`config.mk`:
```
export PLATFORM = ihp-sg13g2
export DESIGN_NAME = outport_alloc_flat
export DESIGN_NICKNAME = d
export VERILOG_FILES = /design/src/rtl/noc_pkg.sv /design/src/rtl/outport_alloc_if.sv /design/src/rtl/rr_pick.sv /design/src/rtl/outport_alloc.sv /design/src/flat_wrapper.sv
export SDC_FILE = /design/constraint.sdc
export NUM_CORES = 1
export LEC_CHECK = 0
export BUFFER_PORTS_ARGS = -buffer_cell sg13g2_buf_2
export CORE_MARGIN = 20
export CORE_UTILIZATION = 40
export CTS_CLUSTER_DIAMETER = 80
export DETAILED_ROUTE_END_ITERATION = 7
export MAX_ROUTING_LAYER = Metal4
export SLEW_MARGIN = 20
export SYNTH_ARGS = -nofsm -noshare
export SYNTH_HDL_FRONTEND = slang
export SYNTH_HIERARCHICAL = 1
export SYNTH_SLANG_ARGS = --single-unit
```
`constraint.sdc`:
```
create_clock -name clk -period 2.8 [get_ports clk]
set_input_delay 0.14 -clock clk [delete_from_list [all_inputs] [get_ports clk]]
set_output_delay 0.14 -clock clk [all_outputs]
set_load 0.05 [all_outputs]
```
`src/rtl/noc_pkg.sv`:
```
// Shared router definitions: default geometry, allocator state encoding and
// one-hot/index conversion helpers (vectors up to 16 ports).
package noc_pkg;

    localparam int NPORTS_DEF = 5;
    localparam int PORTW_DEF  = 3;

    typedef enum logic {
        IDLE   = 1'b0,
        LOCKED = 1'b1
    } state_t;

    function automatic int unsigned onehot_to_idx(input logic [15:0] oh);
        int unsigned idx = 0;
        for (int i = 0; i < 16; i++) begin
            if (oh[i]) idx = 32'(i);
        end
        return idx;
    endfunction

    function automatic logic [15:0] idx_to_onehot(input int unsigned idx);
        return 16'(1) << idx;
    endfunction

endpackage

```
`src/rtl/outport_alloc_if.sv`:
```
// Per-output-port allocator bus: input flit qualifiers in, grant/select/busy out.
interface outport_alloc_if import noc_pkg::*; #(
    parameter int NPORTS = NPORTS_DEF,
    parameter int PORTW  = PORTW_DEF
);
    logic [NPORTS-1:0]       req;
    logic [NPORTS*PORTW-1:0] dst;
    logic [NPORTS-1:0]       mc;
    logic [NPORTS-1:0]       tail;
    logic                    credit_ok;
    logic [NPORTS-1:0]       grt;
    logic [NPORTS-1:0]       sel;
    logic                    busy;

    modport master (
        output req, dst, mc, tail, credit_ok,
        input  grt, sel, busy
    );

    modport slave (
        input  req, dst, mc, tail, credit_ok,
        output grt, sel, busy
    );
endinterface

```
`src/rtl/rr_pick.sv`:
```
// Combinational round-robin picker: first set bit of cand_i at or after ptr_i,
// wrapping, returned one-hot.
module rr_pick #(
    parameter int N = 5
) (
    input  logic [N-1:0]         cand_i,
    input  logic [$clog2(N)-1:0] ptr_i,
    output logic [N-1:0]         win_o
);
    logic [N-1:0] rot;
    logic [N-1:0] lo;

    // Rotate so ptr sits at bit 0, isolate lowest set bit, rotate back.
    assign rot   = N'({cand_i, cand_i} >> ptr_i);
    assign lo    = rot & (~rot + N'(1));
    assign win_o = N'(({lo, lo} << ptr_i) >> N);
endmodule

```
`src/rtl/outport_alloc.sv`:
```
// Wormhole switch allocator for one output port: round-robin head arbitration
// with optional multicast priority, head-to-tail lock, credit-gated grants.
//   state  | meaning
//   IDLE   | output free; heads arbitrate round-robin from ptr
//   LOCKED | packet from owner holds the output until its tail is granted
module outport_alloc import noc_pkg::*; #(
    parameter int NPORTS  = NPORTS_DEF,
    parameter int PORTW   = PORTW_DEF,
    parameter int PORTID  = 0,
    parameter int MC_PRIO = 1
) (
    input  logic           clk,
    input  logic           rst_,
    outport_alloc_if.slave bus
);
    localparam int IW = $clog2(NPORTS);

    state_t            state_q;
    logic [IW-1:0]     ptr_q;
    logic [IW-1:0]     ptr_d;
    logic [IW-1:0]     gidx;
    logic [NPORTS-1:0] owner_q;
    logic [NPORTS-1:0] sel_q;
    logic              busy_q;
    logic [NPORTS-1:0] elig;
    logic [NPORTS-1:0] elig_mc;
    logic [NPORTS-1:0] cand;
    logic [NPORTS-1:0] win;
    logic [NPORTS-1:0] grt;
    logic              grt_tail;

    always_comb begin
        elig = '0;
        for (int i = 0; i < NPORTS; i++) begin
            elig[i] = bus.req[i] && (bus.dst[i*PORTW +: PORTW] == PORTW'(PORTID));
        end
    end

    assign elig_mc = elig & bus.mc;
    assign cand    = ((MC_PRIO != 0) && (|elig_mc)) ? elig_mc : elig;

    rr_pick #(.N(NPORTS)) u_pick (
        .cand_i (cand),
        .ptr_i  (ptr_q),
        .win_o  (win)
    );

    // Body flits carry no routing, so a locked owner is granted on req alone.
    always_comb begin
        grt = '0;
        if (rst_ && bus.credit_ok) begin
            grt = (state_q == IDLE) ? win : (owner_q & bus.req);
        end
    end

    assign grt_tail = |(grt & bus.tail);
    assign gidx     = IW'(onehot_to_idx(16'(grt)));
    assign ptr_d    = (gidx == IW'(NPORTS - 1)) ? '0 : gidx + IW'(1);

    always_ff @(posedge clk or negedge rst_) begin
        if (!rst_) begin
            state_q <= IDLE;
            ptr_q   <= '0;
            owner_q <= '0;
            sel_q   <= '0;
            busy_q  <= 1'b0;
        end else begin
            sel_q <= grt;
            case (state_q)
                IDLE: begin
                    if (|grt) begin
                        if (grt_tail) begin
                            ptr_q <= ptr_d;
                        end else begin
                            owner_q <= grt;
                            state_q <= LOCKED;
                            busy_q  <= 1'b1;
                        end
                    end
                end
                LOCKED: begin
                    if (grt_tail) begin
                        ptr_q   <= ptr_d;
                        owner_q <= '0;
                        state_q <= IDLE;
                        busy_q  <= 1'b0;
                    end
                end
                default: begin
                    state_q <= IDLE;
                    busy_q  <= 1'b0;
                end
            endcase
        end
    end

    a_grt_onehot: assert property (@(posedge clk) disable iff (!rst_) $onehot0(grt));

    assign bus.grt  = grt;
    assign bus.sel  = sel_q;
    assign bus.busy = busy_q;
endmodule

```
`src/flat_wrapper.sv`:
```
// flat-port wrapper written by rule: the top's interface ports become plain ports
module outport_alloc_flat import noc_pkg::*;
#(
    parameter int NPORTS  = NPORTS_DEF,
    parameter int PORTW   = PORTW_DEF,
    parameter int PORTID  = 0,
    parameter int MC_PRIO = 1
)
  (clk, rst_, bus_req, bus_dst, bus_mc, bus_tail, bus_credit_ok, bus_grt, bus_sel, bus_busy);
  outport_alloc_if #(.NPORTS(NPORTS), .PORTW(PORTW)) bus_i ();
  input  logic clk;
  input  logic rst_;
  input wire logic [$bits(bus_i.req)-1:0] bus_req;
  input wire logic [$bits(bus_i.dst)-1:0] bus_dst;
  input wire logic [$bits(bus_i.mc)-1:0] bus_mc;
  input wire logic [$bits(bus_i.tail)-1:0] bus_tail;
  input wire logic [$bits(bus_i.credit_ok)-1:0] bus_credit_ok;
  output wire logic [$bits(bus_i.grt)-1:0] bus_grt;
  output wire logic [$bits(bus_i.sel)-1:0] bus_sel;
  output wire logic [$bits(bus_i.busy)-1:0] bus_busy;
  assign bus_i.req = bus_req;
  assign bus_i.dst = bus_dst;
  assign bus_i.mc = bus_mc;
  assign bus_i.tail = bus_tail;
  assign bus_i.credit_ok = bus_credit_ok;
  assign bus_grt = bus_i.grt;
  assign bus_sel = bus_i.sel;
  assign bus_busy = bus_i.busy;
  outport_alloc #(.NPORTS(NPORTS), .PORTW(PORTW), .PORTID(PORTID), .MC_PRIO(MC_PRIO)) u_core (.clk(clk), .rst_(rst_), .bus(bus_i));
endmodule
```
`ihp-sg13g2_excerpts/config.mk`:
```
# Excerpt of ihp-sg13g2/config.mk
# A value set with ?= is a default, which the design's own settings replace.
export DONT_USE_CELLS += \
sg13g2_lgcp_1 \
sg13g2_sighold \
sg13g2_slgcp_1 \
sg13g2_dfrbp_2
export CORE_MARGIN ?= 17.5
export PLACE_DENSITY ?= 0.65
export MIN_ROUTING_LAYER    ?= Metal2
export MAX_ROUTING_LAYER    ?= Metal5
```
`ihp-sg13g2_excerpts/tech.lef`:
```
# Excerpt of ihp-sg13g2/lef/sg13g2_tech.lef
LAYER Metal1
  TYPE ROUTING ;
  DIRECTION HORIZONTAL ;
  PITCH 0.42 ;
  WIDTH 0.16 ;
END Metal1
LAYER Metal2
  TYPE ROUTING ;
  DIRECTION VERTICAL ;
  PITCH 0.48 ;
  WIDTH 0.20 ;
END Metal2
LAYER Metal3
  TYPE ROUTING ;
  DIRECTION HORIZONTAL ;
  PITCH 0.42 ;
  WIDTH 0.20 ;
END Metal3
LAYER Metal4
  TYPE ROUTING ;
  DIRECTION VERTICAL ;
  PITCH 0.48 ;
  WIDTH 0.20 ;
END Metal4
LAYER Metal5
  TYPE ROUTING ;
  DIRECTION HORIZONTAL ;
  PITCH 0.42 ;
  WIDTH 0.20 ;
END Metal5
# Excerpt of ihp-sg13g2/lef/sg13g2_stdcell.lef
SITE CoreSite
  CLASS CORE ;
  SIZE 0.48 BY 3.78 ;
END CoreSite
```
`ihp-sg13g2_excerpts/setRC.tcl`:
```
# Excerpt of ihp-sg13g2/setRC.tcl
# Resistance in kohm and capacitance in pF, per um of wire. Final timing uses extracted values instead.
set_layer_rc -layer Metal2 -resistance 2.53519E-03 -capacitance 1.69121E-04
set_layer_rc -layer Metal3 -resistance 1.54329E-03 -capacitance 1.82832E-04
set_layer_rc -layer Metal4 -resistance 6.31424E-04 -capacitance 1.66454E-04
set_layer_rc -layer Metal5 -resistance 6.84051E-04 -capacitance 8.57431E-05
set_wire_rc -signal -resistance 2.07259E-03 -capacitance 1.73072E-04
set_wire_rc -clock -resistance 2.48603E-03 -capacitance 1.44812E-04
```
`ihp-sg13g2_excerpts/cells.lib`:
```
/* Parts of the Liberty data used for synthesis and timing (excerpt, values as in the source).
   Cells: for some kinds of gate, the type with the most instances after synthesis of the first run.
   It also covers part of the worst setup path after synthesis of the first run. Some of that path's
   arcs have their delay table, with only the index points near the path's slews and loads. Further
   tables are examples, with their first few index points only. Other cells, attributes and tables
   are omitted. */
/* ihp-sg13g2/lib/sg13g2_stdcell_typ_1p20V_25C.lib */
library (sg13g2_stdcell_typ_1p20V_25C) {
  delay_model : table_lookup;
  capacitive_load_unit (1,pf);
  leakage_power_unit : "1pW";
  time_unit : "1ns";
  voltage_unit : "1V";
  nom_temperature : 25;
  nom_voltage : 1.2;
  operating_conditions (sg13g2_stdcell_typ_1p20V_25C) {
    process : 1;
    temperature : 25;
    voltage : 1.2;
  }
  power_lut_template (POWER_7x7ds1) {
    variable_1 : input_transition_time;
    variable_2 : total_output_net_capacitance;
  }
  lu_table_template (TIMING_DELAY_7x7ds1) {
    variable_1 : input_net_transition;
    variable_2 : total_output_net_capacitance;
  }
  cell (sg13g2_a21oi_1) {
    area : 9.072;
    cell_leakage_power : 114.477;
    pin (Y) {
      direction : "output";
      function : "!((A1*A2)+B1)";
      max_capacitance : 0.3;
      timing () {
        related_pin : "A1";
        timing_sense : negative_unate;
        timing_type : combinational;
        cell_rise (TIMING_DELAY_7x7ds1) {
          index_1 ("0.0186, 0.0966");
          index_2 ("0.039, 0.0648, 0.108");
          values ( \
            "0.268736, 0.417645, 0.666346", \
            "0.301619, 0.450773, 0.700058" \
          );
        }
      }
    }
    pin (A1) {
      direction : "input";
      capacitance : 0.00301392;
      rise_capacitance : 0.00298592;
      fall_capacitance : 0.00304192;
    }
    pin (A2) {
      direction : "input";
      capacitance : 0.00304949;
      rise_capacitance : 0.00309582;
      fall_capacitance : 0.00300316;
    }
    pin (B1) {
      direction : "input";
      capacitance : 0.00287829;
      rise_capacitance : 0.0029488;
      fall_capacitance : 0.00280779;
    }
  }
  cell (sg13g2_buf_2) {
    area : 9.072;
    pin (X) {
      direction : "output";
      function : "A";
      max_capacitance : 0.6;
      timing () {
        related_pin : "A";
        timing_sense : positive_unate;
        timing_type : combinational;
        cell_fall (TIMING_DELAY_7x7ds1) {
          index_1 ("0.0966, 0.174, 0.3294");
          index_2 ("0.001, 0.0468");
          values ( \
            "0.0973287, 0.160149", \
            "0.121182, 0.185907", \
            "0.154834, 0.224317" \
          );
        }
      }
    }
    pin (A) {
      direction : "input";
      capacitance : 0.00261926;
      rise_capacitance : 0.002663;
      fall_capacitance : 0.00257552;
    }
  }
  cell (sg13g2_mux4_1) {
    area : 38.1024;
    pin (X) {
      direction : "output";
      function : "(A0*(!S0*!S1))+(A1*(S0*!S1))+(A2*(!S0*S1))+(A3*(S0*S1))";
      max_capacitance : 0.3;
      timing () {
        related_pin : "A3";
        timing_sense : positive_unate;
        timing_type : combinational;
        cell_rise (TIMING_DELAY_7x7ds1) {
          index_1 ("0.174, 0.3294");
          index_2 ("0.001, 0.0234, 0.039");
          values ( \
            "0.202644, 0.284116, 0.329362", \
            "0.24822, 0.332479, 0.377927" \
          );
        }
      }
    }
    pin (A0) {
      direction : "input";
      capacitance : 0.0027824;
      rise_capacitance : 0.00282588;
      fall_capacitance : 0.00273892;
    }
    pin (A1) {
      direction : "input";
      capacitance : 0.00275974;
      rise_capacitance : 0.00280055;
      fall_capacitance : 0.00271894;
    }
    pin (A2) {
      direction : "input";
      capacitance : 0.00278105;
      rise_capacitance : 0.0028228;
      fall_capacitance : 0.0027393;
    }
    pin (A3) {
      direction : "input";
      capacitance : 0.00284281;
      rise_capacitance : 0.00288339;
      fall_capacitance : 0.00280222;
    }
    pin (S0) {
      direction : "input";
      capacitance : 0.00824878;
      rise_capacitance : 0.00983066;
      fall_capacitance : 0.0066669;
    }
    pin (S1) {
      direction : "input";
      capacitance : 0.00501805;
      rise_capacitance : 0.0050733;
      fall_capacitance : 0.0049628;
    }
  }
  cell (sg13g2_nand2_1) {
    area : 7.2576;
    cell_leakage_power : 81.2456;
    pin (Y) {
      direction : "output";
      function : "!(A*B)";
      max_capacitance : 0.3;
    }
    pin (A) {
      direction : "input";
      capacitance : 0.00288593;
      rise_capacitance : 0.00292764;
      fall_capacitance : 0.00284422;
    }
    pin (B) {
      direction : "input";
      capacitance : 0.00297812;
      rise_capacitance : 0.00309603;
      fall_capacitance : 0.0028602;
    }
  }
  cell (sg13g2_nand4_1) {
    area : 10.8864;
    pin (Y) {
      direction : "output";
      function : "!(A*B*C*D)";
      max_capacitance : 0.3;
      timing () {
        related_pin : "D";
        timing_sense : negative_unate;
        timing_type : combinational;
        cell_fall (TIMING_DELAY_7x7ds1) {
          index_1 ("0.0186, 0.0966");
          index_2 ("0.001, 0.0234");
          values ( \
            "0.0829563, 0.26089", \
            "0.108794, 0.289985" \
          );
        }
      }
    }
    pin (A) {
      direction : "input";
      capacitance : 0.00287103;
      rise_capacitance : 0.00290247;
      fall_capacitance : 0.00283958;
    }
    pin (B) {
      direction : "input";
      capacitance : 0.00301034;
      rise_capacitance : 0.00310698;
      fall_capacitance : 0.00291369;
    }
    pin (C) {
      direction : "input";
      capacitance : 0.00302907;
      rise_capacitance : 0.00313842;
      fall_capacitance : 0.00291972;
    }
    pin (D) {
      direction : "input";
      capacitance : 0.00299934;
      rise_capacitance : 0.00312127;
      fall_capacitance : 0.00287742;
    }
  }
  cell (sg13g2_nor2_1) {
    area : 7.2576;
    cell_leakage_power : 82.9235;
    pin (Y) {
      direction : "output";
      function : "!(A+B)";
      max_capacitance : 0.3;
    }
    pin (A) {
      direction : "input";
      capacitance : 0.00304068;
      rise_capacitance : 0.00301218;
      fall_capacitance : 0.00306918;
    }
    pin (B) {
      direction : "input";
      capacitance : 0.00291906;
      rise_capacitance : 0.00299277;
      fall_capacitance : 0.00284534;
    }
  }
  cell (sg13g2_nor2_2) {
    area : 10.8864;
    pin (Y) {
      direction : "output";
      function : "!(A+B)";
      max_capacitance : 0.3;
      timing () {
        related_pin : "B";
        timing_sense : negative_unate;
        timing_type : combinational;
        cell_fall (TIMING_DELAY_7x7ds1) {
          index_1 ("0.0966, 0.174");
          index_2 ("0.001, 0.0234");
          values ( \
            "0.0386333, 0.0870498", \
            "0.0485818, 0.112864" \
          );
        }
      }
    }
    pin (A) {
      direction : "input";
      capacitance : 0.00580332;
      rise_capacitance : 0.0057576;
      fall_capacitance : 0.00584904;
    }
    pin (B) {
      direction : "input";
      capacitance : 0.00560432;
      rise_capacitance : 0.00575112;
      fall_capacitance : 0.00545751;
    }
  }
  cell (sg13g2_o21ai_1) {
    area : 9.072;
    cell_leakage_power : 126.64;
    pin (Y) {
      direction : "output";
      function : "!((A1+A2)*B1)";
      max_capacitance : 0.3;
      internal_power () {
        related_pin : "B1";
        rise_power (POWER_7x7ds1) {
          index_1 ("0.0186, 0.0966, 0.174");
          index_2 ("0.001, 0.0234");
          values ( \
            "0.00172614, 0.00224959", \
            "0.00156982, 0.00200902", \
            "0.00172095, 0.00186158" \
          );
        }
      }
    }
    pin (A1) {
      direction : "input";
      capacitance : 0.00337155;
      rise_capacitance : 0.00346418;
      fall_capacitance : 0.00327892;
    }
    pin (A2) {
      direction : "input";
      capacitance : 0.0033406;
      rise_capacitance : 0.00352754;
      fall_capacitance : 0.00315366;
    }
    pin (B1) {
      direction : "input";
      capacitance : 0.00320963;
      rise_capacitance : 0.00329962;
      fall_capacitance : 0.00311964;
    }
  }
  cell (sg13g2_or4_1) {
    area : 14.5152;
    pin (X) {
      direction : "output";
      function : "(A+B+C+D)";
      max_capacitance : 0.3;
      timing () {
        related_pin : "D";
        timing_sense : positive_unate;
        timing_type : combinational;
        cell_rise (TIMING_DELAY_7x7ds1) {
          index_1 ("0.0186, 0.0966, 0.174");
          index_2 ("0.001, 0.0234");
          values ( \
            "0.0574762, 0.123888", \
            "0.0945454, 0.161884", \
            "0.11793, 0.186683" \
          );
        }
      }
    }
    pin (A) {
      direction : "input";
      capacitance : 0.00258785;
      rise_capacitance : 0.00260102;
      fall_capacitance : 0.00257468;
    }
    pin (B) {
      direction : "input";
      capacitance : 0.00249715;
      rise_capacitance : 0.00253225;
      fall_capacitance : 0.00246206;
    }
    pin (C) {
      direction : "input";
      capacitance : 0.00246439;
      rise_capacitance : 0.00251537;
      fall_capacitance : 0.00241342;
    }
    pin (D) {
      direction : "input";
      capacitance : 0.00238229;
      rise_capacitance : 0.00248657;
      fall_capacitance : 0.00227801;
    }
  }
}
```
---- Use of the excerpt's cells after synthesis of the first run ----
cells by type
  library cell      count  area (sq um)
  nand2_1           21     152.4
  o21ai_1           17     154.2
  a21oi_1           16     145.2
  nor2_1            16     116.1
  buf_2             6      54.4
  mux4_1            5      190.5
  or4_1             5      72.6
  nand4_1           1      10.9
  nor2_2            1      10.9
  other types (26)  134    2160.6
  all cells         222    3067.8

---- Worst setup path after synthesis of the first run, arc by arc ----
No wires, ideal clock.
launch
  kind .................................... input -> register
  input arrival ........................... 0.1400 ns
arcs
  library cell  pins      transitions   slew at the input (ns)  fanout  output load (pF)  cell delay (ns)
  nand2b_1      A_N -> Y  rise -> rise  0.0000                  2       0.0050            0.0558
  or4_1         D -> X    rise -> rise  0.0322                  1       0.0031            0.0702
  nand4_1       D -> Y    rise -> fall  0.0262                  2       0.0055            0.1211
  a21o_1        B1 -> X   fall -> fall  0.0982                  4       0.0120            0.1550
  a21oi_1       A2 -> Y   fall -> rise  0.0543                  8       0.0230            0.1994
  mux4_1        A3 -> X   rise -> rise  0.2148                  9       0.0319            0.3214
  nor2_2        B -> Y    rise -> fall  0.1465                  3       0.0120            0.0738
  nor3_2        A -> Y    fall -> rise  0.0502                  4       0.0118            0.1284
  a21oi_1       A2 -> Y   rise -> fall  0.1112                  1       0.0030            0.0857
  a22oi_1       A2 -> Y   fall -> rise  0.0486                  2       0.0058            0.1012
  a21o_1        A2 -> X   rise -> rise  0.0900                  1       0.0031            0.1219
  nand2b_1      B -> Y    rise -> fall  0.0302                  2       0.0062            0.0637
  a21oi_1       A1 -> Y   fall -> rise  0.0510                  4       0.0568            0.3855
  a221oi_1      B1 -> Y   rise -> fall  0.4883                  1       0.0026            0.1577
  buf_2         A -> X    fall -> fall  0.1363                  8       0.0254            0.1435
  nand2_2       B -> Y    fall -> rise  0.0540                  5       0.0218            0.0693
  mux2_1        S -> X    rise -> fall  0.0822                  1       0.0014            0.1671
end of the path
  arrival ................................. 2.5608 ns
  data required time ...................... 2.6777 ns
  setup slack ............................. 0.1169 ns

==> results list, run 1 <==
- Of the total power, the share spent switching nets is 34.0%.
- For this run, the leading register cell type out of synthesis is sg13g2_dfrbpq_1.
- Across the placement rows, the number of tap cells is 0.
- The top cell type by area accounts for 24.0% of the synthesized area.
* Internal power consumption: 0.640 mW
- In this run the power density over the cells is around 280 nW/µm².
- Measured against its own limit, the worst slew margin works out to 86.3%.
- H-tree depth reported by CTS: 2
- Finished Layout Cells: 285
* Final min period: around 2.6 ns
* Final clock period utilization by the worst path: 92.5%
* Number of instances in the synthesized netlist: 222
- In this run the worst path has a maximum fanout of 8.
* Number of synthesized register bits: 15
- The detailed router put a total of 3350 µm of wire on Metal2.
- Library cells used by synthesis: 35
* Area growth from synthesis to layout: 13.7%
- The total overflow left after global routing is 0.
* Post-synthesis instance area: 3070 µm²
- Clock tree synthesis inserted a total of 5 buffers.
- Peak VDD IR: 0.00274 V
* Worst-case hold slack: 0.176 ns
- Dpl hpwl: 5610 µm
- The total area inside the core boundary comes to 7260 µm².
- Cell Chain, Critical Path: buf_2 -> inv_1 -> nor4_1 -> a21o_1 -> a21oi_1 -> mux2_1 -> mux4_1 -> nand2b_1 -> o21ai_1 -> a22oi_1 -> a22oi_1 -> nand2b_1 -> a21oi_2 -> buf_1 -> buf_2
* Slew Limit Fails: 0
* Commonest cells in the netlist: 21 x sg13g2_nand2_1, 20 x sg13g2_nand3_1, 17 x sg13g2_o21ai_1
* Source-to-sink clock delay at the later pin of the worst-skew pair: 0.18 ns
- The final route contains 1818 vias.
- Worst reg2reg path startpoint: u_core/ptr_q[0]$_DFFE_PN0P_
* Pins over their fanout limit: 0
* FP Rows: 22
- Via density per instance: approximately 6.4
* Post-DP Area: 3390 µm²
- Vertical die dimension: 128 µm
* Number of primary I/O pins: 44
* Gpl congestion: 0.600
- Data on the critical path arrives at its endpoint at 2.45 ns.
- Leading area contributor after synthesis: sg13g2_dfrbpq_1
- Clock Skews: 0.00704 ns
* Diodes inserted: 0
* Final setup violating endpoints: 0
- In the final layout, the share of cells above drive strength 1 is 21.8%.
* Clock sink count: 15
- Clock-pin slew of the registers on the worst-case setup and hold paths: 0.04 ns
* Avg Cell Area, Syn: 13.8 µm²
- Class of the tightest hold or removal check: in -> async
- The analysis attributes to cell leakage a power of 250 nW.
- Largest buffer count on any clock path: 2
- Summing all non-filler instances in the final layout gives an area of around 3500 µm².
* Unrepaired setup endpoints after global routing: false
- Cell Count Post-Placement: 277
- The first global-routing pass estimated 11000 µm of wire.
- STA classifies the critical path endpoint as an output pin.
* DRC violations left: 0
- The root buffer cell chosen for the clock tree is sg13g2_buf_4.
- The share of total power dissipated in combinational logic is 46.5%.
- Per report_power, the sequential group accounts for a little over 40% of the total.
- First-pass iteration count of the detailed router: 4
* CP required: approximately 2.7 ns
- The flow ran to the end, and the final reports show no timing, DRC or antenna violations.
* Nets@finish: roughly 320
- The floorplan step defined a die boundary enclosing 16300 µm².
- For this run, the slowest stage of the critical path takes 0.25 ns.
- Yosys printed 5 warnings.
- Port Buf Inserts: 43
- Final Hold Violating Endpoints: 0
- Once the floorplan was initialized, standard cells occupied 42.2% of the core.
- Setup total negative slack on the finished layout was measured at 0 ns.
- Across the run, the number of max-cap violations was 0.
- Count of antenna-violating nets left after detailed routing: 0
* Sum of Metal3 wire segment lengths after detailed routing: 3440 µm
- Summing the sequential cell areas from Yosys gives 24.0% of the chip area.
- Detailed-route wire length: a little under 7000 µm
- Fill cell count: 446
- After detailed routing, the average wire length per cell comes to about 24 µm.
- STA classifies the critical path startpoint as an input pin.
* Metal4 Wirelength: 126 µm
* Switching power of the nets: about 0.33 mW
- When the netlist entered floorplanning its net count stood at 255.
* Class of the most critical setup path: in -> out
- Count of hold buffers inserted by post-cts repair: 0
* Worst path slowest cell: sg13g2_mux4_1
- Floorplan die width: roughly 130 µm
- Via count of the first global-routing pass: approximately 1900
* Number of DRC markers in iteration 0: 102
- Ranked by total cell area, the synthesized netlist is headed by sg13g2_dfrbpq_1 24%, sg13g2_mux2_1 7.7%, sg13g2_mux4_1 6.2%, sg13g2_nand3_1 5.9%, sg13g2_o21ai_1 5.0%.
- Maximum clock rate: 0.386 GHz
- Crit path from: bus_req[1]
- Final design utilization: roughly 48%
- Maximum number of pins on one net before global-route repair: 9
- The initial antenna violation count is 0.
* Worst-margin pin slew: ~0.34 ns
- TritonCTS built the clock tree.
* Overall Global Routing Usage: 8.12%
- Highest routed metal layer: Metal4
- Clock Power Share: between 10 and 15%
- By instance count, the leading cell after synthesis is sg13g2_nand2_1.
==> power groups by stage <==
| stage | clock (mW) | sequential [mW] | combinational [mW] |
|---|---|---|---|
| floorplan | 0 | 0.395 | 0.426 |
| global placement | 0 | 0.403 | 0.446 |
| detailed placement | 0 | 0.404 | 0.442 |
| CTS | 0.120 | 0.400 | 0.444 |
| global route | 0.131 | 0.406 | 0.489 |
| finish | 0.119 | 0.400 | 0.451 |
==> sequential cells by signal, summed over array words and instances (netlist names) <==
| name | count |
|---|---|
| u_core/bus.sel | 5 |
| u_core/bus.busy | 1 |
| u_core/ptr_q | 3 |
| u_core/state_q | 1 |
| u_core/owner_q | 5 |
==> layout by cell type, fill, tap and decap left out <==
master,count
sg13g2_buf_4,5
sg13g2_buf_2,46
sg13g2_or4_1,5
sg13g2_a221oi_1,5
sg13g2_nand4_1,1
sg13g2_dfrbpq_1,15
sg13g2_or4_2,1
sg13g2_mux2_1,13
sg13g2_nand2b_2,1
sg13g2_and2_1,3
sg13g2_and3_2,1
sg13g2_nor4_1,3
sg13g2_a21oi_2,3
sg13g2_a22oi_1,8
sg13g2_nand3_1,20
sg13g2_or3_1,5
sg13g2_mux4_1,5
sg13g2_or2_1,2
sg13g2_nor2_1,16
sg13g2_nand3b_1,2
sg13g2_nand2b_1,14
sg13g2_nor2b_1,4
sg13g2_nand2_2,1
sg13g2_o21ai_1,17
sg13g2_inv_1,15
sg13g2_nor3_2,2
sg13g2_buf_1,25
sg13g2_nor3_1,4
sg13g2_a21oi_1,16
sg13g2_nor4_2,1
sg13g2_a21o_1,4
sg13g2_nand2_1,21
sg13g2_nor2_2,1
==> through the flow <==
step / power, mW / setup WS [ns]
2_1_floorplan: 0.821 / 0.117
3_3_place_gp: 0.849 / 0.0351
3_5_place_dp: 0.846 / 0.0673
4_1_cts: 0.965 / 0.231
5_1_grt: 1.03 / 0.00304
6_report: 0.970 / 0.210
==> layer usage <==
layer / GRT usage, % / vias up
Metal1: - / 941
Metal4: 0 / 0
Metal5: - / -
Metal3: 10.4 / 21
Metal2: 13.2 / 856
==> timing repair <==
item | in CTS | in global routing
endpoints found under the hold margin | 0 | 0
setup buffers | 0 | 2
resized for setup | 0 | 0
endpoints found under the setup margin | 0 | 9
==> final cells by class <==
| class | instances | area, µm² | share of cell area (%) |
|---|---|---|---|
| clock buffer | 5 | 72.6 | 2.08 |
| clock inverter | 1 | 5.44 | 0.156 |
| inverter | 14 | 76.2 | 2.19 |
| multi-input combinational | 179 | 2000 | 57.3 |
| sequential | 15 | 735 | 21.1 |
| timing repair buffer | 71 | 599 | 17.2 |
==> cell families (layout without fill, tap and decap cells) <==
group | Yosys count | after routing | synth area share, %
flip-flops | 15 | 15 | 24.0
buffers and inverters | 28 | 91 | 10.9
multiplexers | 18 | 18 | 13.9
AND/OR/NAND/NOR | 108 | 108 | 33.2
AO/OA/AOI/OAI | 53 | 53 | 18.0
==> worst max-delay path: cells and delay by family <==
kind                   cells  cell delay (ns)
muxes                      2             0.49
and+or+nand+nor            3             0.49
buffers and inverters      4             0.41
AOI/OAI and AO/OA          6             0.91
==> path summary, 6_finish.rpt <==
path | end | slack, ns | depth (start not counted)
setup / recovery | bus_grt[4] | 0.21 | 15
hold / removal | u_core/bus.sel[0]$_DFF_PN0_ | 0.18 | 1
setup reg to reg | u_core/ptr_q[2]$_DFFE_PN0P_ | 0.52 | 13
hold reg to reg | u_core/owner_q[1]$_DFFE_PN0P_ | 0.32 | 2
max in group asynchronous | u_core/bus.sel[1]$_DFF_PN0_ | 2.18 | 3
min in group clk | u_core/bus.sel[3]$_DFF_PN0_ | 0.22 | 3
Power figures use the tool's default switching activity.
==> inputs of run 2 (changes only) <==
CORE_UTILIZATION = 30   (was 40)
PLACE_DENSITY = 0.59   (was unset)
==> run 2 against run 1 <==
  * Setup slack worse by 0.026 ns
  * Sequential share of layout area down 0.15 points
  * Combinational power up 2%
  * Clock power about the same
  * Utilization down 13 points
  * Largest power group unchanged
  * Highest routed layer unchanged
==> results list, run 2 (synthesis gave the netlist of run 1 again) <==
- Antenna violations before repair: 0 (unchanged)
- CTS root buf: sg13g2_buf_4
* Number of DRC markers in iteration 0: 131 (+28%)
- Nets@finish: 320 (+0.31%)
- Post-cts sizing count: 0 (unchanged)
- Clock sink count: 15 (unchanged)
- Result of the run: complete, no violations
- The routed wire length is 7580 µm (+9.4%).
- The count of filler cells inserted in the layout came to 654 (+47%).
- The leakage dissipation came to 414 nW (+66%).
* FP Rows: 26 (+18%)
- The aggregate global-route resource usage was 7.09% (-1.0 points).
- Max incr delay on CP: 0.30 ns (+0.05 ns)
- Pins over their fanout limit: 0 (unchanged)
- The areal power density over the cells came to 279 nW/µm² (+0.25%).
- Starting density of the core: 31.0% (-11 points)
- The per-cell routed wire length was 26.5 µm (+9.0%).
* Sum of Metal3 wire segment lengths after detailed routing: 3360 µm (-2.3%)
- Via count of the first global-routing pass: 1894 (+1.4%)
* H-tree depth reported by CTS: 2 (unchanged)
- The slowest stage of the critical path belongs to the cell sg13g2_mux4_1.
- Clock Skews: 0.00509 ns (-0.00194 ns)
- The final core area utilization came to 35.5% (-13 points).
* Worst relative slew slack: 90.4% (+4.1 points)
- Highest-count cells in the layout ignoring fill and taps: 43 x sg13g2_buf_2, 28 x sg13g2_buf_1, 21 x sg13g2_nand2_1
* Post-layout worst setup margin: 0.184 ns (-0.0260 ns)
- Final setup violating endpoints: 0 (unchanged)
- The maximum clock rate was 0.382 GHz (-0.99%).
- The post-CTS repair timing setup buffer count is 0 (unchanged).
- STA classifies the critical path endpoint as a flop.
- Worst-case hold slack: 0.140 ns (-0.0361 ns)
- The die outline area was 19900 µm² (+22%).
* Area growth from synthesis to layout: 14.5%
* Unrepaired setup endpoints after global routing: false
- Number of maximum-capacitance constraint violations: 0 (unchanged)
- CTS tree: built
* Pre-CTS setup slack: 0.0368 ns (-0.0305 ns)
* Number of buffers and inverters on the critical path: 3 (-1)
- The largest fanout of any net on the critical path was 8 (unchanged).
- Metal2 layer wirelength in the final routing: 4010 µm (+20%)
- Number of clock buffers inserted by TritonCTS: 5 (unchanged)
- The data required time of the worst path is 2.86 ns (+0.20 ns).
- The quantity of I/O buffers inserted on ports was 43 (unchanged).
- The maximum clock path buffer count is 2 (unchanged).
* First-pass GRT wire length: 11700 µm (+6.3%)
- Walking the worst path, the cells encountered are buf_2 -> inv_1 -> or4_1 -> nand4_1 -> a21o_1 -> a21oi_1 -> mux4_1 -> nor2_2 -> nor3_2 -> or3_1 -> a22oi_1 -> a21o_1 -> nand2b_1 -> a21oi_1 -> a221oi_1 -> buf_4 -> and3_2 -> o21ai_1.
* Count of antenna-violating nets left after detailed routing: 0 (unchanged)
- First-pass iteration count of the detailed router: 4 (unchanged)
- Diodes inserted: 0 (unchanged)
* Final clock period utilization by the worst path: 93.4% (+0.93 points)
* Metal4 Wirelength: 200 µm (+59%)
- The total number of tap cells was 0 (unchanged).
* Share of layout cells above drive strength 1: 22.0% (+0.27 points)
* Accumulated negative setup slack: 0 ns (unchanged)
- The final-report hold violation count was 0 (unchanged).
* Worst-margin pin slew: 0.240 ns (-0.104 ns)
* Core outline area: 9910 µm² (+36%)
* Class of the tightest hold or removal check: in -> async
- The clock-pin slew reported for the worst setup and hold paths after clock tree synthesis was 0.04 ns (about the same).
- Total number of vias: 1857 (+2.1%)
* Maximum number of pins on one net before global-route repair: 9 (unchanged)
- Crit path launch type: input pin
* Slew Limit Fails: 0 (unchanged)
* Number of primary I/O pins: 44 (unchanged)
- The final weighted congestion of routability-driven global placement came to 0.598 (-0.40%).
- Via density per instance: 6.49 (+1.8%)
- Source-to-sink clock delay at the later pin of the worst-skew pair: 0.18 ns (about the same)
- Cell Count Post-Placement: 280 (+1.1%)
* Count of hold buffers inserted by post-cts repair: 0 (unchanged)
- The post-DP HPWL was 6160 µm (+9.9%).
- Leaving out fill and tap cells, the most frequent cell in the layout is sg13g2_buf_2.
- Finished Layout Cells: 286 (+0.35%)
- The minimum clock period after layout is 2.62 ns (+0.0260 ns).
- The arrival time of the worst setup path was 2.68 ns (+0.23 ns).
- Class of the most critical setup path: in -> reg
- Peak VDD IR: 0.00211 V (-23%)
- Vertical die dimension: 141 µm (+11%)
- Kind of cell adding the most delay to the critical path: compound AO/OA/AOI/OAI gates
- The horizontal die dimension came to 141 µm (+11%).
- The DRC violation count after routing was 0 (unchanged).
- The overflow left after global routing came to 0 (unchanged).
run 2: path summary, 6_finish.rpt:
path,from,endpoint,slack (ns),depth (start not counted)
worst max-delay path,bus_mc[4],u_core/owner_q[1]$_DFFE_PN0P_,0.18,18
worst min-delay path,rst_,u_core/bus.sel[2]$_DFF_PN0_,0.14,1
worst max register to register,u_core/ptr_q[0]$_DFFE_PN0P_,u_core/ptr_q[0]$_DFFE_PN0P_,0.40,13
worst min register to register,u_core/owner_q[2]$_DFFE_PN0P_,u_core/owner_q[2]$_DFFE_PN0P_,0.33,2
max in group asynchronous,rst_,u_core/ptr_q[2]$_DFFE_PN0P_,2.11,3
min in group clk,bus_req[2],u_core/bus.sel[2]$_DFF_PN0_,0.23,3
run 2: cell type report:
cell class	instances	area, µm²	share of cell area, %
inverters	14	76.2	2.17
multi-input cells	179	2020	57.4
repair buffers	72	608	17.3
clock inverters	1	5.44	0.155
flip-flops and latches	15	735	20.9
clock buffers	5	72.6	2.07
run 2: through the flow:
step | area, µm² | power [mW]
final | 3510 | 0.979
after global routing | 3510 | 1.03
after CTS | 3500 | 0.975
after detailed placement | 3420 | 0.852
after global placement | 3420 | 0.855
after floorplan | 3070 | 0.821
run 2: per-layer routing:
metal / vias to the layer above / part of all wire [%] / GRT usage [%]
Metal5: - / 0 / -
Metal4: 0 / 2.6 / 0.143
Metal3: 38 / 44 / 8.11
Metal2: 871 / 53 / 12.7
Metal1: 948 / - / -
run 2: where the power goes:
group	switching [mW]	internal, mW	total (mW)
clock	0.0543	0.0665	0.121
combinational	0.248	0.214	0.462
sequential	0.0370	0.359	0.396
total	0.339	0.640	0.979
==> inputs of run 3 (changes only) <==
clock period = 3.1 ns   (was 2.8 ns; I/O delays follow)
==> run 3 against run 2 <==
  * Utilization fell by 0.90 points
  * Clock skew fell by 0.0036 ns
  * Cell count decreased by 3.1%
  * Worst hold slack improved by 0.082 ns
  * Count of clock-buffer cells in the layout is the same
  * Wire length is 0.42% lower
  * Via count is 1.0% lower
  * Non-clock buffer count down 9
  * Clock power fell by 12%
  * Critical path type unchanged
  * Largest cell class unchanged
  * Highest routed layer unchanged
==> results list, run 3 (synthesis gave the netlist of run 1 again) <==
* Pwr per Cell Area: 255 nW/µm² (-8.5%)
* H-tree depth reported by CTS: 2 (unchanged)
- The final number of max-transition violations is 0 (unchanged).
- Post-layout worst setup margin: 0.253 ns (+0.0694 ns)
- Kind of cell adding the most delay to the critical path: compound AO/OA/AOI/OAI gates
- The number of vias per cell was 6.64 (+2.2%).
- Setup repair after global routing left no endpoint under its margin.
- Final clock period utilization by the worst path: roughly nine tenths
- The clock skew after layout was 0.00146 ns (-0.00363 ns).
- Clock Power Share: 12.2% (-0.2 points)
- Relative to the synthesized area, the layout overhead comes to 11.6%.
* Total number of cells along the worst setup path: 17 (-1)
- Dpl hpwl: 6190 µm (+0.41%)
* DRC violations left: 0 (unchanged)
- Accumulated negative setup slack: 0 ns (unchanged)
- The data required time of the worst path was 3.15 ns (+0.29 ns).
* Switching power of the nets: 0.300 mW (-12%)
- Class of the tightest hold or removal check: in -> reg
* CTS root buf: sg13g2_buf_4
- Setup crit end kind: flop
- The post-route cell area was 3420 µm² (-2.5%).
- The cell-internal power came to 0.573 mW (-10%).
- Die Outline Area: 19900 µm² (unchanged)
- The worst path needs 2.85 ns of the cycle, external delays included.
* Count of hold buffers inserted by post-cts repair: 0 (unchanged)
- Worst-case hold slack: 0.223 ns (+0.0823 ns)
- Pre-CTS setup slack: 0.127 ns (+0.0900 ns)
* Worst-margin pin slew: 0.397 ns (+0.157 ns)
* Worst relative slew slack: 84.2% (-6.2 points)
* Max incr delay on CP: 0.38 ns (+0.08 ns)
- Nets@finish: 311 (-2.8%)
- The per-cell routed wire length was 27.2 µm (+2.8%).
- The post-CTS repair timing setup buffer count was 0 (unchanged).
- The share of post-route cells with drive strength above 1 is 21.3% (-0.73 points).
* Switching share of total power: 34.3% (-0.30 points)
* Port Buf Inserts: 43 (unchanged)
* Worst path slowest cell: sg13g2_a221oi_1
* Critical path arrival: 2.90 ns (+0.22 ns)
- Reg-to-reg slack, setup: 0.52 ns (+0.12 ns)
- Detailed-route wire length: 7540 µm (-0.42%)
- The aggregate global-route resource usage was 7.19% (+0.10 points).
- The library cell used most frequently in the layout, excluding fill and tap cells, is sg13g2_buf_2.
- The final weighted congestion of routability-driven global placement was 0.621 (+4.0%).
- Count of antenna-violating nets left after detailed routing: 0 (unchanged)
- Maximum clock rate: about 0.35 GHz
- Antenna violations before repair: 0 (unchanged)
* Final total power: 0.874 mW (-11%)
- The clock insertion delay at the later pin of the skew report was 0.18 ns (about the same).
- The number of top-level pins came to 44 (unchanged).
- Sequential fraction of design power: 41.5% (+1.0 points)
- Clock-pin slew of the registers on the worst-case setup and hold paths: 0.03 ns (about the same)
- Worst setup path endpoint: u_core/owner_q[1]$_DFFE_PN0P_
- Post-DP Area: 3350 µm² (-2.1%)
- Cell leakage power: 414 nW (about the same)
* Via count of the first global-routing pass: 1860 (-1.8%)
- Result of the run: complete, no violations
- Number of buffers and inverters on the critical path: 4 (+1)
* Number of DRC markers in iteration 0: 131 (unchanged)
- The count of inserted antenna diode cells was 0 (unchanged).
- Well tap count: 0 (unchanged)
- Count of cells along the worst register-to-register path: 13 (unchanged)
- Total number of vias: 1838 (-1.0%)
- Number of clock buffers inserted by TritonCTS: 5 (unchanged)
* Pins over their fanout limit: 0 (unchanged)
* Critical path fanouts, max: 8 (unchanged)
- Final setup violating endpoints: 0 (unchanged)
- The number of instances resized during post-cts repair came to 0 (unchanged).
- Starting density of the core: 31.0% (unchanged)
- The worst setup path is launched from an input pin.
- First-pass iteration count of the detailed router: 4 (unchanged)
- Crit path from: bus_req[1]
* Final Hold Violating Endpoints: 0 (unchanged)
- The worst register-to-register path ends at u_core/owner_q[1]$_DFFE_PN0P_.
- Class of the most critical setup path: in -> reg
- Startpoint of the most critical hold path: bus_req[3]
* Global route total overflow: 0 (unchanged)
* Clock sink count: 15 (unchanged)
- Core outline area: 9910 µm² (unchanged)
- The maximum number of pins on one net before global-route repair is 9 (unchanged).
- Cell Chain, Critical Path: buf_2 -> inv_1 -> nor4_1 -> a21o_1 -> a21oi_1 -> mux4_1 -> buf_1 -> nor2_1 -> or3_1 -> a22oi_1 -> a21o_1 -> nand2b_1 -> a21oi_1 -> a221oi_1 -> buf_1 -> nand3_1 -> o21ai_1
- The horizontal die dimension is 141 µm (unchanged).
- First-pass GRT wire length: 11700 µm (unchanged)
* Highest-count cells in the layout ignoring fill and taps: 43 x sg13g2_buf_2, 21 x sg13g2_nand2_1, 20 x sg13g2_buf_1, 20 x sg13g2_nand3_1, 17 x sg13g2_o21ai_1
* Combinational power share: 46.3% (-0.9 points)
- Worst reg2reg path startpoint: u_core/ptr_q[1]$_DFFE_PN0P_
- CTS tree: built
- Peak VDD IR: 0.00274 V (+30%)
- Fill cell count: 676 (+3.4%)
- Vertical die dimension: 141 µm (unchanged)
- The total number of placement rows is 26 (unchanged).
- The maximum clock path buffer count is 2 (unchanged).
* Number of maximum-capacitance constraint violations: 0 (unchanged)
## run 3: final cells by class
type | count | area (µm²) | share of cell area, %
Clock buffer | 5 | 72.6 | 2.12
Clock inverter | 1 | 5.44 | 0.159
Inverter | 14 | 76.2 | 2.23
Multi-Input combinational cell | 179 | 2000 | 58.4
Sequential cell | 15 | 735 | 21.5
Timing Repair Buffer | 63 | 535 | 15.6
## run 3: power groups by stage
stage / Clock, mW / Combinational [mW] / Sequential, mW
final: 0.107 / 0.404 / 0.363
after global routing: 0.116 / 0.441 / 0.367
after CTS: 0.109 / 0.401 / 0.363
after detailed placement: 0 / 0.399 / 0.366
after global placement: 0 / 0.397 / 0.367
after floorplan: 0 / 0.385 / 0.356
## run 3: per-layer routing
| layer | routed length (µm) | global-route usage [%] | up-vias |
|---|---|---|---|
| Metal2 | 3930 | 12.8 | 865 |
| Metal1 | - | - | 930 |
| Metal4 | 233 | 0 | 0 |
| Metal5 | 0 | - | - |
| Metal3 | 3380 | 8.36 | 43 |
## run 3: per-stage QoR
stage	utilization, %	instances
after global placement	33.8	271
final	34.6	277
after CTS	34.6	277
after detailed placement	33.8	271
after floorplan	-	222
after global routing	34.6	277
## run 3: worst min path at each step
stage          cells after the start                            end  slack (ns)
3_3_place_gp                       2  u_core/owner_q[1]$_DFFE_PN0P_        0.31
4_1_cts                            3    u_core/bus.sel[3]$_DFF_PN0_        0.22
6_report                           3    u_core/bus.sel[3]$_DFF_PN0_        0.22
5_1_grt                            3    u_core/bus.sel[3]$_DFF_PN0_        0.22
3_5_place_dp                       2  u_core/owner_q[2]$_DFFE_PN0P_        0.31
2_1_floorplan                      0    u_core/bus.busy$_DFFE_PN0P_        0.25
## run 3: worst reg2reg max path, stage by stage, from the launching register on
cell and delay (ns):
sg13g2_dfrbpq_1 0.27, sg13g2_buf_1 0.20, sg13g2_mux4_1 0.32, sg13g2_buf_1 0.16, sg13g2_nor2_1 0.20, sg13g2_or3_1 0.14
sg13g2_a22oi_1 0.09, sg13g2_a21o_1 0.14, sg13g2_nand2b_1 0.05, sg13g2_a21oi_1 0.14, sg13g2_a221oi_1 0.38, sg13g2_buf_1 0.19
sg13g2_nand3_1 0.11, sg13g2_o21ai_1 0.06
